[config.mk]
export PLATFORM = asap7
export DESIGN_NAME = xbar_port_arbiter
export DESIGN_NICKNAME = d
export VERILOG_FILES = /design/src/rtl/xbar_port_arbiter.sv
export SDC_FILE = /design/constraint.sdc
export NUM_CORES = 1
export LEC_CHECK = 0
export BUFFER_PORTS_ARGS = -buffer_cell BUFx2_ASAP7_75t_R
export CAP_MARGIN = 20
export CORE_ASPECT_RATIO = 0.7
export CORE_UTILIZATION = 40
export CORNER = WC
export DETAILED_ROUTE_END_ITERATION = 10
export GPL_ROUTABILITY_DRIVEN = 1
export PLACE_DENSITY = 0.77
export SYNTH_ARGS = -nofsm -noshare
export SYNTH_HDL_FRONTEND = slang
export SYNTH_SLANG_ARGS = --single-unit
export TNS_END_PERCENT = 30
[constraint.sdc]
# times in ps, capacitances in fF
create_clock -name clk_i -period 950 [get_ports clk_i]
set_input_delay 0 -clock clk_i [delete_from_list [all_inputs] [get_ports clk_i]]
set_output_delay 0 -clock clk_i [all_outputs]
set_load 5 [all_outputs]
[src/rtl/xbar_port_arbiter.sv]
// ============================================================================
// xbar_port_arbiter: three bus controllers share one target port through a
// registered arbiter with response routing and a transaction watchdog.
// Revision: 1.0
// ============================================================================
`default_nettype none

module xbar_port_arbiter #(
  parameter int ADDR_WIDTH  = 14,
  parameter int ROUND_ROBIN = 1,
  parameter int TIMEOUT     = 255
) (
  input  logic                    clk_i,
  input  logic                    rst_i,
  input  logic [2:0]              c_req_i,
  input  logic [3*ADDR_WIDTH-1:0] c_addr_i,
  input  logic [2:0]              c_wen_i,
  input  logic [95:0]             c_wdata_i,
  input  logic [11:0]             c_be_i,
  output logic [31:0]             c_rdata_o,
  output logic [2:0]              c_ready_o,
  output logic                    p_req_o,
  output logic [ADDR_WIDTH-1:0]   p_addr_o,
  output logic                    p_wen_o,
  output logic [31:0]             p_wdata_o,
  output logic [3:0]              p_be_o,
  input  logic [31:0]             p_rdata_i,
  input  logic                    p_ready_i,
  output logic [2:0]              grant_o,
  output logic                    timeout_o
);

  typedef enum logic [0:0] {
    S_IDLE = 1'b0,
    S_BUSY = 1'b1
  } state_t;

  localparam bit          WD_EN   = (TIMEOUT != 0);
  localparam logic [15:0] WD_LAST = WD_EN ? 16'(TIMEOUT - 1) : 16'd0;

  state_t                  state_q, state_d;
  logic [ADDR_WIDTH-1:0]   addr_q;
  logic                    wen_q;
  logic [31:0]             wdata_q;
  logic [3:0]              be_q;
  logic [2:0]              grant_q;
  logic [1:0]              last_q;
  logic [15:0]             wd_cnt_q;

  logic [1:0]              cand [3];
  logic [1:0]              win_idx;
  logic                    win_valid;
  logic [2:0]              win_onehot;
  logic [ADDR_WIDTH-1:0]   sel_addr;
  logic                    sel_wen;
  logic [31:0]             sel_wdata;
  logic [3:0]              sel_be;
  logic [2:0]              wen_eff;
  logic                    done;
  logic                    abort;

  // Search order: fixed 2>1>0, or rotating starting after the last winner.
  always_comb begin
    cand[0] = 2'd2;
    cand[1] = 2'd1;
    cand[2] = 2'd0;
    if (ROUND_ROBIN != 0) begin
      case (last_q)
        2'd0: begin
          cand[0] = 2'd1; cand[1] = 2'd2; cand[2] = 2'd0;
        end
        2'd1: begin
          cand[0] = 2'd2; cand[1] = 2'd0; cand[2] = 2'd1;
        end
        default: begin
          cand[0] = 2'd0; cand[1] = 2'd1; cand[2] = 2'd2;
        end
      endcase
    end
  end

  always_comb begin
    win_idx   = cand[2];
    win_valid = |c_req_i;
    for (int i = 2; i >= 0; i--) begin
      if (c_req_i[cand[i]]) win_idx = cand[i];
    end
    win_onehot = 3'b001 << win_idx;
  end

  // Fetch port is read-only regardless of what it drives on its wen bit.
  assign wen_eff = c_wen_i & 3'b110;

  always_comb begin
    sel_addr  = c_addr_i[0 +: ADDR_WIDTH];
    sel_wen   = wen_eff[0];
    sel_wdata = c_wdata_i[31:0];
    sel_be    = c_be_i[3:0];
    case (win_idx)
      2'd1: begin
        sel_addr  = c_addr_i[ADDR_WIDTH +: ADDR_WIDTH];
        sel_wen   = wen_eff[1];
        sel_wdata = c_wdata_i[63:32];
        sel_be    = c_be_i[7:4];
      end
      2'd2: begin
        sel_addr  = c_addr_i[2*ADDR_WIDTH +: ADDR_WIDTH];
        sel_wen   = wen_eff[2];
        sel_wdata = c_wdata_i[95:64];
        sel_be    = c_be_i[11:8];
      end
      default: ;
    endcase
  end

  always_comb begin
    state_d = state_q;
    done    = 1'b0;
    abort   = 1'b0;
    case (state_q)
      S_IDLE: begin
        if (win_valid) state_d = S_BUSY;
      end
      S_BUSY: begin
        if (p_ready_i) begin
          done    = 1'b1;
          state_d = S_IDLE;
        end else if (WD_EN && (wd_cnt_q == WD_LAST)) begin
          abort   = 1'b1;
          state_d = S_IDLE;
        end
      end
      default: state_d = S_IDLE;
    endcase
  end

  always_ff @(posedge clk_i) begin
    if (rst_i) begin
      state_q  <= S_IDLE;
      addr_q   <= '0;
      wen_q    <= 1'b0;
      wdata_q  <= '0;
      be_q     <= '0;
      grant_q  <= '0;
      last_q   <= 2'd2;
      wd_cnt_q <= '0;
    end else begin
      state_q <= state_d;
      if ((state_q == S_IDLE) && win_valid) begin
        addr_q   <= sel_addr;
        wen_q    <= sel_wen;
        wdata_q  <= sel_wdata;
        be_q     <= sel_be;
        grant_q  <= win_onehot;
        wd_cnt_q <= '0;
        last_q   <= win_idx;
      end else if ((state_q == S_BUSY) && !p_ready_i && (wd_cnt_q != 16'hFFFF)) begin
        wd_cnt_q <= wd_cnt_q + 16'd1;
      end
    end
  end

  // A transaction dropped by reset must not signal completion.
  assign c_ready_o = ((done || abort) && !rst_i) ? grant_q : 3'b000;
  assign c_rdata_o = (done && !rst_i) ? p_rdata_i : 32'h0;
  assign timeout_o = abort && !rst_i;

  assign p_req_o   = (state_q == S_BUSY);
  assign p_addr_o  = addr_q;
  assign p_wen_o   = wen_q;
  assign p_wdata_o = wdata_q;
  assign p_be_o    = be_q;
  assign grant_o   = (state_q == S_BUSY) ? grant_q : 3'b000;

endmodule

`default_nettype wire

==> results of run 1 <==
kinds of logic after synthesis:
logic type | Yosys count
AOI/OAI and AO/OA | 218
xor gates and xnor gates | 8
and+or+nand+nor | 101
buffers and inverters | 114
DFF | 72
metrics by stage:
step / utilization / cells / total power (W) / worst slack [ps] / hold slack [ps]
3_3_place_gp: 0.5324 / 824 / 0.0001597 / 438.4 / 36.89
2_1_floorplan: - / 513 / 0.0001394 / 513.6 / -5.121
3_5_place_dp: 0.5324 / 824 / 0.0001604 / 425.9 / 37.26
6_report: 0.6692 / 1096 / 0.0002370 / 369.2 / 5.808
5_1_grt: 0.6692 / 1096 / 0.0002437 / 351.2 / 3.235
4_1_cts: 0.6282 / 1011 / 0.0002283 / 398.5 / -34.78
power groups by stage:
stage           Clock, W  Combinational [W]  Sequential, W
2_1_floorplan          0          0.0000545      0.0000848
3_3_place_gp           0          0.0000742      0.0000854
3_5_place_dp           0          0.0000749      0.0000855
4_1_cts        0.0000562          0.0000894      0.0000827
5_1_grt        0.0000584           0.000102      0.0000831
6_report       0.0000559          0.0000983      0.0000828
Yosys cell counts, drive strengths merged:
cell type	instances	area, sq um
AO21	51	4.461
BUF	50	3.732
NOR2	16	1.400
AOI21	3	0.3499
OR2	4	0.3499
AO221	4	0.5832
OR4	6	0.6124
OA211	3	0.3499
INV	64	2.799
AND4	5	0.5103
AO22	47	6.167
XOR2	3	0.4811
OA21	100	10.21
AO32	3	0.3499
XNOR2	5	0.8019
NAND2	7	0.6124
OR3	6	0.5249
DFFHQN	72	21.00
AND3	44	3.849
OAI21	7	0.8165
AND2	11	1.021
OR5	2	0.2333
per-layer routing:
| layer | up-vias | GRT usage | wire [um] |
|---|---|---|---|
| M3 | 694 | 0.2421 | 1104 |
| M5 | 0 | 0.04113 | 180 |
| M6 | 0 | 0 | 0 |
| M1 | 2792 | - | - |
| M7 | - | 0 | 0 |
| M4 | 191 | 0.06065 | 326 |
| M2 | 3570 | 0.2242 | 655 |
layout make-up:
cell class              count  area [sq um]
fillers                   635         50.04
flip-flops and latches     72         21.00
well taps                  76         2.216
clock inverters             4        0.3937
repair buffers            541         39.45
inverters                  64         2.814
clock buffers              12         1.633
multi-input cells         327         33.71
final timing paths:
path,endpoint,cells after the start,from
min,grant_q[1],3,c_req_i[1]
max,p_be_o[2],8,grant_q[1]
max reg2reg,p_be_o[2],8,grant_q[1]
min reg2reg,wd_cnt_q[4],1,wd_cnt_q[4]
registers in the layout (all words and copies together), names as in the netlist:
signal     count
p_wen_o        1
p_addr_o      14
p_wdata_o     32
p_be_o         4
grant_q        3
p_req_o        1
last_q         1
wd_cnt_q      16
what timing repair did:
| action | CTS | global route |
|---|---|---|
| setup buffers | 0 | 0 |
| hold endpoints to repair | 55 | 51 |
| hold buffers | 171 | 85 |
worst max-delay path: stages (launching register included):
cell and delay (ps):
DFFHQNx1_ASAP7_75t_R 116, NAND2x1_ASAP7_75t_R 50, AND3x1_ASAP7_75t_R 47, OR2x2_ASAP7_75t_R 43, BUFx2_ASAP7_75t_R 123, AO221x1_ASAP7_75t_R 83
BUFx2_ASAP7_75t_R 30, AO32x1_ASAP7_75t_R 34, BUFx2_ASAP7_75t_R 28
==> metrics.txt, run 1 <==
# TYPE chip_impl_metric gauge
chip_impl_metric{name="netlist-cell-type-count",unit=""} 25
chip_impl_metric{name="synth_xor_xnor_area_share",unit=""} 0.02096
chip_impl_metric{name="final.setup.tns",unit="ps"} 0
chip_impl_metric{name="grt_pass1_vias",unit=""} 6575
chip_impl_metric{name="layout_worst_path_cycle_share",unit=""} 0.6114
chip_impl_metric{name="p_clk_frac",unit=""} 0.236
chip_impl_metric{name="syn_area_cell",unit="sq um"} 0.1193
chip_impl_metric{name="antenna_cells_inserted",unit=""} 0
chip_impl_metric{name="worst_case_clock_buffer_depth",unit=""} 2
chip_impl_info{name="critPathKind",value="flop to flop"} 1
chip_impl_metric{name="synth.yosys.seq_area_share",unit=""} 0.3430
chip_impl_info{name="mostFrequentLayoutCells",value="BUFx2_ASAP7_75t_R, OA21x2_ASAP7_75t_R, DFFHQNx1_ASAP7_75t_R, INVx1_ASAP7_75t_R, AO21x1_ASAP7_75t_R"} 1
chip_impl_metric{name="post-route-drc-count",unit=""} 0
chip_impl_metric{name="h-tree-depth",unit=""} 3
chip_impl_metric{name="grt_start_max_net_pins",unit=""} 53
chip_impl_metric{name="warnings_from_yosys",unit=""} 1
chip_impl_info{name="tritoncts",value="built"} 1
chip_impl_metric{name="io_pins",unit=""} 282
chip_impl_metric{name="cts_resized",unit=""} 0
chip_impl_metric{name="number_of_vias_in_the_routed_layout",unit=""} 7247
chip_impl_metric{name="dieHeight",unit="um"} 12.35
chip_impl_metric{name="p_leak",unit="nW"} 1307
chip_impl_info{name="clockRootBuffer",value="BUFx4_ASAP7_75t_R"} 1
chip_impl_metric{name="worst_ep_arrival_time",unit="ps"} 658
chip_impl_metric{name="clk_latency",unit="ps"} 94
chip_impl_metric{name="replace_congestion",unit=""} 0.5765
chip_impl_metric{name="power.internal",unit="W"} 0.0001592
chip_impl_metric{name="final_design_area_no_fill",unit="sq um"} 101.2
chip_impl_metric{name="tightest_slew",unit="ps"} 252.8
chip_impl_metric{name="timing.critical_path.fanout_max",unit=""} 47
chip_impl_metric{name="layout-area-overhead-vs-synth",unit="%"} 65.36
chip_impl_metric{name="portBuffers",unit=""} 280
chip_impl_info{name="critical_path.endpoint_type",value="flop"} 1
chip_impl_info{name="worstHoldPathType",value="input pin to flop"} 1
chip_impl_metric{name="maxSlewViolCount",unit=""} 0
chip_impl_metric{name="timing.critical_path.required",unit="ps"} 1027
chip_impl_metric{name="placedInstanceArea",unit="sq um"} 80.53
chip_impl_metric{name="antenna_violating_nets_post_route",unit=""} 0
chip_impl_metric{name="wire_per_inst",unit="um"} 2.068
chip_impl_info{name="timing.critical_path.from_type",value="flop"} 1
chip_impl_info{name="rsz_0062_raised_after_global_routing",value="false"} 1
chip_impl_metric{name="synth_compound_gate_area_share",unit=""} 0.3804
chip_impl_metric{name="post_synth_and_or_nand_nor_area_fraction",unit=""} 0.1489
chip_impl_metric{name="globalRouteOverflowTotal",unit=""} 0
chip_impl_metric{name="timing.max_slew.rel_slack",unit=""} 0.2100
chip_impl_metric{name="syn-cell-area",unit="sq um"} 61.21
chip_impl_metric{name="powerDensity",unit="mW/mm^2"} 2341
chip_impl_metric{name="post_synthesis_adder_cell_area_fraction",unit=""} 0
chip_impl_metric{name="post_route_cells_drive_above_1_share",unit=""} 0.6725
chip_impl_metric{name="vias_per_cell",unit=""} 6.612
chip_impl_info{name="synth_comb_area_leader",value="compound AO/OA/AOI/OAI gates"} 1
chip_impl_metric{name="inserted_clock_buffers",unit=""} 9
chip_impl_metric{name="core-area",unit="sq um"} 151.3
chip_impl_metric{name="max_freq",unit="GHz"} 1.722
chip_impl_metric{name="first_iter_violations",unit=""} 140
chip_impl_metric{name="ys_seq_elements",unit=""} 72
chip_impl_metric{name="finalSetupViolations",unit=""} 0
chip_impl_metric{name="seq_power_share",unit=""} 0.349
chip_impl_metric{name="clk_transition_reported_paths",unit="ps"} 37
chip_impl_metric{name="switchingPower",unit="W"} 0.00007643
chip_impl_metric{name="power.share.combinational",unit=""} 0.415
chip_impl_metric{name="dp_hpwl",unit="mm"} 1.373
chip_impl_metric{name="ir_drop",unit="mV"} 1.067
chip_impl_metric{name="fin_nets",unit=""} 1206
chip_impl_metric{name="floorplan.initialDensity",unit=""} 0.4047
chip_impl_metric{name="gate_count_after_technology_mapping",unit=""} 513
chip_impl_metric{name="fp-row-count",unit=""} 38
chip_impl_metric{name="regToRegSetupSlack",unit="ps"} 369
chip_impl_metric{name="grt_util_all_layers",unit=""} 0.1163
chip_impl_info{name="outcome",value="finished, final reports clean"} 1
chip_impl_metric{name="power.switching_fraction",unit=""} 0.3225
chip_impl_metric{name="route.final.wire_length",unit="mm"} 2.266
chip_impl_metric{name="report.final.hold_viol_count",unit=""} 0
chip_impl_metric{name="tritoncts_num_sinks",unit=""} 72
chip_impl_metric{name="final_period_minus_worst_setup_slack",unit="ps"} 580.8
chip_impl_metric{name="floorplan.die_area",unit="sq um"} 207.3
chip_impl_info{name="layout_commonest_cell",value="BUFx2_ASAP7_75t_R"} 1
chip_impl_metric{name="die_width",unit="um"} 16.78
chip_impl_metric{name="drt_pre_antenna_iters",unit=""} 4
chip_impl_metric{name="grt_first_pass_wirelength",unit="mm"} 3.109
chip_impl_metric{name="clock_skew",unit="ps"} 5.728
chip_impl_metric{name="drv_cap",unit=""} 0
chip_impl_metric{name="mapped_nets",unit=""} 704
(Power assumes the default switching activity.)
==> run 2, diff against run 1 <==
--- a/config.mk
+++ b/config.mk
@@ -5,6 +5,7 @@
 export SDC_FILE = /design/constraint.sdc
 export NUM_CORES = 1
 export LEC_CHECK = 0
+export ABC_AREA = 1
 export BUFFER_PORTS_ARGS = -buffer_cell BUFx2_ASAP7_75t_R
 export CAP_MARGIN = 20
 export CORE_ASPECT_RATIO = 0.7
@@ -12,7 +13,7 @@
 export CORNER = WC
 export DETAILED_ROUTE_END_ITERATION = 10
 export GPL_ROUTABILITY_DRIVEN = 1
-export PLACE_DENSITY = 0.77
+export PLACE_DENSITY = 0.74
 export SYNTH_ARGS = -nofsm -noshare
 export SYNTH_HDL_FRONTEND = slang
 export SYNTH_SLANG_ARGS = --single-unit
==> constraint.sdc (replaced) <==
# times in ps, capacitances in fF
create_clock -name clk_i -period 570 [get_ports clk_i]
set_input_delay 0 -clock clk_i [delete_from_list [all_inputs] [get_ports clk_i]]
set_output_delay 0 -clock clk_i [all_outputs]
set_load 5 [all_outputs]
==> run 2 against run 1 <==
  * Total power increased by 98%
  * Sequential cell count stayed put
  * Critical endpoint is now p_addr_o[3]
  * Clock skew barely moved
  * Via count up 10%
  * Synthesized cell count grew 18%
  * Largest cell class unchanged
  * Area after synthesis rose by 18%
  * Global-route usage down 0.48 points
==> metrics.txt, run 2 <==
# TYPE chip_impl_metric gauge
chip_impl_info{name="outcome",value="finished, final reports clean"} 1
chip_impl_metric{name="clock_skew",unit="ps"} 5.741
chip_impl_info{name="post_synth_main_area_contributors",value="DFFHQNx1_ASAP7_75t_R, AOI21x1_ASAP7_75t_R, AOI221x1_ASAP7_75t_R"} 1
chip_impl_metric{name="grt_start_max_net_pins",unit=""} 35
chip_impl_metric{name="final.setup.tns",unit="ps"} 0
chip_impl_info{name="timing.critical_path.from_type",value="flop"} 1
chip_impl_metric{name="dieHeight",unit="um"} 13.23
chip_impl_metric{name="timing.max_slew.rel_slack",unit=""} 0.3451
chip_impl_metric{name="report.final.hold_viol_count",unit=""} 0
chip_impl_metric{name="netlist-cell-type-count",unit=""} 26
chip_impl_metric{name="drt_pre_antenna_iters",unit=""} 4
chip_impl_metric{name="drv_cap",unit=""} 0
chip_impl_metric{name="dp_hpwl",unit="mm"} 1.551
chip_impl_info{name="synth_largest_area_cell",value="DFFHQNx1_ASAP7_75t_R"} 1
chip_impl_metric{name="final_design_area_no_fill",unit="sq um"} 118.9
chip_impl_metric{name="mapped_nets",unit=""} 798
chip_impl_info{name="ys_dominant_reg_cell",value="DFFHQNx1_ASAP7_75t_R"} 1
chip_impl_info{name="layout_commonest_cell",value="BUFx2_ASAP7_75t_R"} 1
chip_impl_info{name="dominant_cell_by_count_in_the_synthesized_netlist",value="INVx1_ASAP7_75t_R"} 1
chip_impl_metric{name="p_leak",unit="nW"} 1455
chip_impl_metric{name="finalSetupViolations",unit=""} 0
chip_impl_metric{name="clk_latency",unit="ps"} 93
chip_impl_metric{name="cts_hold_buffers",unit=""} 196
chip_impl_metric{name="critical-path-max-stage-delay",unit="ps"} 122
chip_impl_metric{name="fin_nets",unit=""} 1384
chip_impl_metric{name="h-tree-depth",unit=""} 3
chip_impl_metric{name="syn_area_cell",unit="sq um"} 0.1188
chip_impl_metric{name="globalRouteOverflowTotal",unit=""} 0
chip_impl_metric{name="ys_seq_elements",unit=""} 72
chip_impl_metric{name="number_of_vias_in_the_routed_layout",unit=""} 7980
chip_impl_info{name="timing.critical_path.cells",value="AND2x2, OAI21x1, AOI21x1, BUFx2, AOI221x1, BUFx2, AOI21x1, BUFx2, BUFx2"} 1
chip_impl_metric{name="placed_cells_incl_taps",unit=""} 948
chip_impl_metric{name="layout_worst_path_cycle_share",unit=""} 0.9507
chip_impl_metric{name="warnings_from_yosys",unit=""} 1
chip_impl_metric{name="cts_resized",unit=""} 0
chip_impl_metric{name="final_period_minus_worst_setup_slack",unit="ps"} 541.9
chip_impl_metric{name="detailedPlace.worstSlack",unit="ps"} 99.09
chip_impl_metric{name="finish.utilization",unit=""} 0.6720
chip_impl_metric{name="dr_wl_m4",unit="um"} 358
chip_impl_metric{name="tritoncts_num_sinks",unit=""} 72
chip_impl_metric{name="layout-area-overhead-vs-synth",unit="%"} 64.88
chip_impl_metric{name="fillerInstances",unit=""} 817
chip_impl_metric{name="proportion_of_netlist_area_held_by_the_largest_area_contributor",unit=""} 0.2911
chip_impl_metric{name="largest_reg_flops",unit=""} 32
chip_impl_info{name="critical-path-slowest-cell",value="DFFHQNx1_ASAP7_75t_R"} 1
chip_impl_metric{name="clk_transition_reported_paths",unit="ps"} 37
chip_impl_metric{name="wire_per_inst",unit="um"} 1.967
chip_impl_metric{name="syn-cell-area",unit="sq um"} 72.11
chip_impl_metric{name="fp-row-count",unit=""} 41
chip_impl_info{name="mostFrequentLayoutCells",value="BUFx2_ASAP7_75t_R, INVx1_ASAP7_75t_R, AOI21x1_ASAP7_75t_R, DFFHQNx1_ASAP7_75t_R, NAND2x1_ASAP7_75t_R"} 1
chip_impl_info{name="critical_path.endpoint_type",value="flop"} 1
chip_impl_metric{name="floorplan.initialDensity",unit=""} 0.4075
chip_impl_metric{name="final.setup.worst_slack",unit="ps"} 28.09
chip_impl_info{name="highest-signal-layer",value="M5"} 1
chip_impl_metric{name="worst_ep_arrival_time",unit="ps"} 617
chip_impl_info{name="critPathKind",value="flop to flop"} 1
chip_impl_info{name="clockRootBuffer",value="BUFx4_ASAP7_75t_R"} 1
chip_impl_metric{name="grt_util_all_layers",unit=""} 0.1115
chip_impl_metric{name="share_of_synthesized_registers_carrying_an_async_set_or_reset",unit=""} 0
chip_impl_metric{name="post-route-drc-count",unit=""} 0
chip_impl_metric{name="grt_first_pass_wirelength",unit="mm"} 3.483
chip_impl_info{name="worstHoldPathType",value="input pin to flop"} 1
chip_impl_info{name="tritoncts",value="built"} 1
chip_impl_info{name="crit_top_cell",value="BUFx2_ASAP7_75t_R"} 1
chip_impl_metric{name="route.final.wire_length",unit="mm"} 2.518
chip_impl_metric{name="io_pins",unit=""} 282
chip_impl_metric{name="timing.critical_path.fanout_max",unit=""} 19
chip_impl_metric{name="m2Wirelength",unit="um"} 857
chip_impl_metric{name="vias_per_cell",unit=""} 6.234
chip_impl_metric{name="floorplan.die_area",unit="sq um"} 238.8
chip_impl_metric{name="portBuffers",unit=""} 280
chip_impl_metric{name="antenna_cells_inserted",unit=""} 0
chip_impl_metric{name="powerDensity",unit="mW/mm^2"} 3943
chip_impl_metric{name="max_freq",unit="GHz"} 1.845
chip_impl_metric{name="antenna_violating_nets_post_route",unit=""} 0
chip_impl_metric{name="final-instance-count-excl-fill",unit=""} 1280
chip_impl_metric{name="first_iter_violations",unit=""} 137
chip_impl_metric{name="maxSlewViolCount",unit=""} 0
chip_impl_metric{name="post_route_cells_drive_above_1_share",unit=""} 0.5710
chip_impl_metric{name="post-cts-setup-buffer-count",unit=""} 0
chip_impl_metric{name="worst_case_clock_buffer_depth",unit=""} 2
chip_impl_metric{name="placedInstanceArea",unit="sq um"} 93.31
chip_impl_metric{name="synth.yosys.seq_area_share",unit=""} 0.2911
chip_impl_metric{name="wl_m3",unit="mm"} 1.161
chip_impl_metric{name="replace_congestion",unit=""} 0.5461
chip_impl_metric{name="timing.critical_path.required",unit="ps"} 645
chip_impl_metric{name="die_width",unit="um"} 18.05
chip_impl_metric{name="core-area",unit="sq um"} 176.9
chip_impl_info{name="synth_common_cells",value="INVx1_ASAP7_75t_R, AOI21x1_ASAP7_75t_R, DFFHQNx1_ASAP7_75t_R, NAND2x1_ASAP7_75t_R, AO21x1_ASAP7_75t_R"} 1
chip_impl_metric{name="tightest_slew",unit="ps"} 209.6
chip_impl_metric{name="inserted_clock_buffers",unit=""} 9
chip_impl_metric{name="grt_pass1_vias",unit=""} 7135
chip_impl_metric{name="ir_drop",unit="mV"} 2.445
chip_impl_metric{name="gate_count_after_technology_mapping",unit=""} 607
chip_impl_info{name="rsz_0062_raised_after_global_routing",value="false"} 1
[run 2: cell type report]
type                            count  area (sq um)  area share
Timing Repair Buffer              612         44.78      0.3766
Multi-Input combinational cell    392         43.43      0.3653
Sequential cell                    72         21.00      0.1766
Inverter                          106         4.753     0.03998
Clock buffer                       15         2.479     0.02085
Tap cell                           82         2.391     0.02011
Clock inverter                      1       0.07290   0.0006131
[run 2: per-stage QoR]
step           hold WS, ps  power [W]
6_report             3.716  0.0004688
5_1_grt             0.5618  0.0004834
4_1_cts             -60.24  0.0004460
3_5_place_dp         39.88  0.0003025
3_3_place_gp         39.68  0.0003020
2_1_floorplan        11.88  0.0002599
[run 2: logic make-up after synthesis]
kind of cell           synth area share
AO/OA/AOI/OAI                    0.3581
XOR/XNOR                        0.01557
buffers and inverters            0.1066
AND/OR/NAND/NOR                  0.2287
flip-flops                       0.2911
[run 2: final timing paths]
kind / startpoint / endpoint / slack, ps / depth (start not counted)
hold / removal: c_wdata_i[95] / p_wdata_o[31] / 4 / 5
setup reg to reg: grant_q[1] / p_addr_o[3] / 28 / 9
hold reg to reg: wd_cnt_q[10] / wd_cnt_q[10] / 93 / 1
setup / recovery: grant_q[1] / p_addr_o[3] / 28 / 9
[run 2: worst max-delay path: cells and delay by family (launching register included)]
kind / cells / cell delay, ps
compound gates: 4 / 137
buf+inv: 4 / 203
flops: 1 / 122
simple gates: 1 / 55
[run 2: routing by layer]
metal  track usage  vias to the layer above
M4         0.05468                      150
M6               0                        0
M2          0.2476                     4055
M7               0                        -
M5         0.04508                        0
M3          0.2039                      607
M1               -                     3168
[run 2: power breakdown]
part           internal [W]  switching, W
sequential         0.000136    0.00000805
combinational     0.0000971      0.000113
clock             0.0000688     0.0000440
==> run 3, diff against run 2 <==
--- a/config.mk
+++ b/config.mk
@@ -8,7 +8,6 @@
 export ABC_AREA = 1
 export BUFFER_PORTS_ARGS = -buffer_cell BUFx2_ASAP7_75t_R
 export CAP_MARGIN = 20
-export CORE_ASPECT_RATIO = 0.7
 export CORE_UTILIZATION = 40
 export CORNER = WC
 export DETAILED_ROUTE_END_ITERATION = 10
==> run 3 against run 2 <==
  * Global-route usage fell by 0.074 points
  * Die area fell by 0.37%
  * Sequential cell count unchanged
  * Non-clock buffer count is 3 lower
  * Clock skew decreased by 0.23 ps
  * Sequential power hardly changed
  * Clock-buffer cell count shrank 1
  * Worst setup slack worse by 7.1 ps
  * Combinational power barely moved
  * First-iteration DRC count shrank 10%
==> metrics.txt, run 3 (synthesis gave the netlist of run 2 again) <==
# TYPE chip_impl_metric gauge
chip_impl_metric{name="power.switching_fraction",unit=""} 0.3671
chip_impl_metric{name="maxSlewViolCount",unit=""} 0
chip_impl_metric{name="post_route_cells_drive_above_1_share",unit=""} 0.5699
chip_impl_metric{name="worst_ep_arrival_time",unit="ps"} 623
chip_impl_info{name="worstHoldPathType",value="input pin to flop"} 1
chip_impl_info{name="tritoncts",value="built"} 1
chip_impl_metric{name="p_clk_frac",unit=""} 0.219
chip_impl_metric{name="wire_per_inst",unit="um"} 2.031
chip_impl_metric{name="clk_latency",unit="ps"} 93
chip_impl_info{name="crit_top_cell",value="AOI21x1_ASAP7_75t_R"} 1
chip_impl_metric{name="timing.max_slew.rel_slack",unit=""} 0.2817
chip_impl_info{name="rsz_0062_raised_after_global_routing",value="false"} 1
chip_impl_metric{name="fin_nets",unit=""} 1381
chip_impl_metric{name="final.setup.tns",unit="ps"} 0
chip_impl_metric{name="final_period_minus_worst_setup_slack",unit="ps"} 549.0
chip_impl_metric{name="max_freq",unit="GHz"} 1.821
chip_impl_metric{name="globalRouteOverflowTotal",unit=""} 0
chip_impl_metric{name="report.final.hold_viol_count",unit=""} 0
chip_impl_info{name="outcome",value="finished, final reports clean"} 1
chip_impl_metric{name="cts_resized",unit=""} 0
chip_impl_metric{name="drv_cap",unit=""} 0
chip_impl_info{name="timing.critical_path.from_type",value="flop"} 1
chip_impl_metric{name="clock_skew",unit="ps"} 5.511
chip_impl_metric{name="m2Wirelength",unit="um"} 775
chip_impl_metric{name="dieHeight",unit="um"} 15.43
chip_impl_metric{name="grt_pass1_vias",unit=""} 7326
chip_impl_metric{name="finish.utilization",unit=""} 0.6716
chip_impl_metric{name="dr_wl_m4",unit="um"} 425
chip_impl_metric{name="power.internal",unit="W"} 0.0002899
chip_impl_metric{name="power.share.combinational",unit=""} 0.466
chip_impl_metric{name="grt_first_pass_wirelength",unit="mm"} 3.463
chip_impl_metric{name="floorplan.die_area",unit="sq um"} 238.0
chip_impl_metric{name="route.final.wire_length",unit="mm"} 2.626
chip_impl_info{name="critical_path.endpoint_type",value="flop"} 1
chip_impl_metric{name="replace_congestion",unit=""} 0.5777
chip_impl_metric{name="timing.critical_path.fanout_max",unit=""} 30
chip_impl_metric{name="io_pins",unit=""} 282
chip_impl_info{name="critical-path-slowest-cell",value="DFFHQNx1_ASAP7_75t_R"} 1
chip_impl_metric{name="grt_start_max_net_pins",unit=""} 39
chip_impl_metric{name="antenna_violating_nets_post_route",unit=""} 0
chip_impl_metric{name="critical-path-max-stage-delay",unit="ps"} 120
chip_impl_info{name="layout_commonest_cell",value="BUFx2_ASAP7_75t_R"} 1
chip_impl_metric{name="core-area",unit="sq um"} 177.2
chip_impl_info{name="timing.critical_path.cells",value="AND2x2, OAI21x1, AOI21x1, BUFx6f, BUFx6f, NAND2x1, OAI21x1, AOI21x1, BUFx2, AOI21x1, BUFx2"} 1
chip_impl_metric{name="h-tree-depth",unit=""} 3
chip_impl_metric{name="post-route-drc-count",unit=""} 0
chip_impl_metric{name="timing.critical_path.required",unit="ps"} 644
chip_impl_metric{name="seq_power_share",unit=""} 0.315
chip_impl_metric{name="portBuffers",unit=""} 280
chip_impl_metric{name="largest_reg_flops",unit=""} 32
chip_impl_info{name="mostFrequentLayoutCells",value="BUFx2_ASAP7_75t_R, INVx1_ASAP7_75t_R, AOI21x1_ASAP7_75t_R, DFFHQNx1_ASAP7_75t_R, NAND2x1_ASAP7_75t_R"} 1
chip_impl_metric{name="wl_m3",unit="mm"} 1.261
chip_impl_metric{name="number_of_vias_in_the_routed_layout",unit=""} 8314
chip_impl_metric{name="dp_hpwl",unit="mm"} 1.501
chip_impl_metric{name="inserted_clock_buffers",unit=""} 9
chip_impl_metric{name="vias_per_cell",unit=""} 6.430
chip_impl_metric{name="clk_transition_reported_paths",unit="ps"} 34
chip_impl_metric{name="switchingPower",unit="W"} 0.0001690
chip_impl_metric{name="first_iter_violations",unit=""} 123
chip_impl_metric{name="drt_pre_antenna_iters",unit=""} 2
chip_impl_metric{name="ir_drop",unit="mV"} 1.358
chip_impl_metric{name="finalSetupViolations",unit=""} 0
chip_impl_metric{name="tightest_slew",unit="ps"} 229.9
chip_impl_metric{name="die_width",unit="um"} 15.43
chip_impl_metric{name="layout_worst_path_cycle_share",unit=""} 0.9632
chip_impl_info{name="critPathKind",value="flop to flop"} 1
chip_impl_metric{name="floorplan.initialDensity",unit=""} 0.4070
chip_impl_metric{name="grt_util_all_layers",unit=""} 0.1108
chip_impl_metric{name="p_leak",unit="nW"} 1450
chip_impl_metric{name="antenna_cells_inserted",unit=""} 0
chip_impl_metric{name="layout-area-overhead-vs-synth",unit="%"} 65.00
chip_impl_info{name="clockRootBuffer",value="BUFx4_ASAP7_75t_R"} 1
chip_impl_metric{name="powerDensity",unit="mW/mm^2"} 3869
chip_impl_metric{name="tritoncts_num_sinks",unit=""} 72
chip_impl_metric{name="fp-row-count",unit=""} 49
chip_impl_metric{name="worst_case_clock_buffer_depth",unit=""} 2
==> run 3: cell types whose count changed in the layout (fill, tap and decap cells not counted) <==
cell,change
BUFx3_ASAP7_75t_R,-2
BUFx6f_ASAP7_75t_R,+2
BUFx4f_ASAP7_75t_R,+1
INVx3_ASAP7_75t_R,+1
BUFx2_ASAP7_75t_R,-5
BUFx24_ASAP7_75t_R,-1
BUFx5_ASAP7_75t_R,+1
==> run 3: critical path, delay by kind of cell (launching register included) <==
kind                   cells  cell delay, ps
DFF                        1             120
and+or+nand+nor            2              86
buffers and inverters      4             201
AOI/OAI and AO/OA          5             111
==> run 3: cell type report <==
cell class                      instances  area (sq um)
Multi-Input combinational cell        392         43.43
Inverter                              106         4.753
Fill cell                             754         58.19
Timing Repair Buffer                  609         44.72
Clock buffer                           14         2.085
Clock inverter                          2        0.1458
Tap cell                               98         2.858
Sequential cell                        72         21.00
==> run 3: routing by layer <==
metal | track usage | up-vias
M7 | 0 | -
M6 | 0 | 0
M5 | 0.05185 | 2
M4 | 0.07336 | 185
M3 | 0.2113 | 763
M2 | 0.2090 | 4202
M1 | - | 3162
==> run 3: what timing repair did <==
action,CTS,global route
setup buffers,0,0
endpoints found under the hold margin,54,36
hold buffers,196,119
==> run 3: metrics by stage <==
step / instance area, sq um / total power, W / setup slack, ps / std cells / hold slack [ps]
after global placement: 93.79 / 0.0003011 / 103.1 / 962 / 39.75
after CTS: 110.3 / 0.0004329 / 42.01 / 1174 / -59.39
after detailed placement: 93.79 / 0.0003021 / 99.89 / 962 / 39.83
after global routing: 119.0 / 0.0004715 / 4.132 / 1293 / 0.5003
after floorplan: 72.11 / 0.0002599 / 139.5 / 607 / 11.88
final: 119.0 / 0.0004603 / 20.98 / 1293 / 2.064
==> run 3: worst paths after layout <==
kind	depth (start not counted)	start	slack, ps	to
min reg2reg	1	grant_q[2]	88	grant_q[2]
max	11	grant_q[1]	21	p_addr_o[8]
max reg2reg	11	grant_q[1]	21	p_addr_o[8]
min	5	c_req_i[1]	2	grant_q[1]
==> run 3: power by group through the flow <==
stage	Clock (W)	Combinational [W]	Sequential, W
floorplan	0	0.000112	0.000147
global placement	0	0.000153	0.000148
detailed placement	0	0.000154	0.000148
CTS	0.000101	0.000188	0.000144
global route	0.000104	0.000222	0.000145
finish	0.000101	0.000215	0.000145
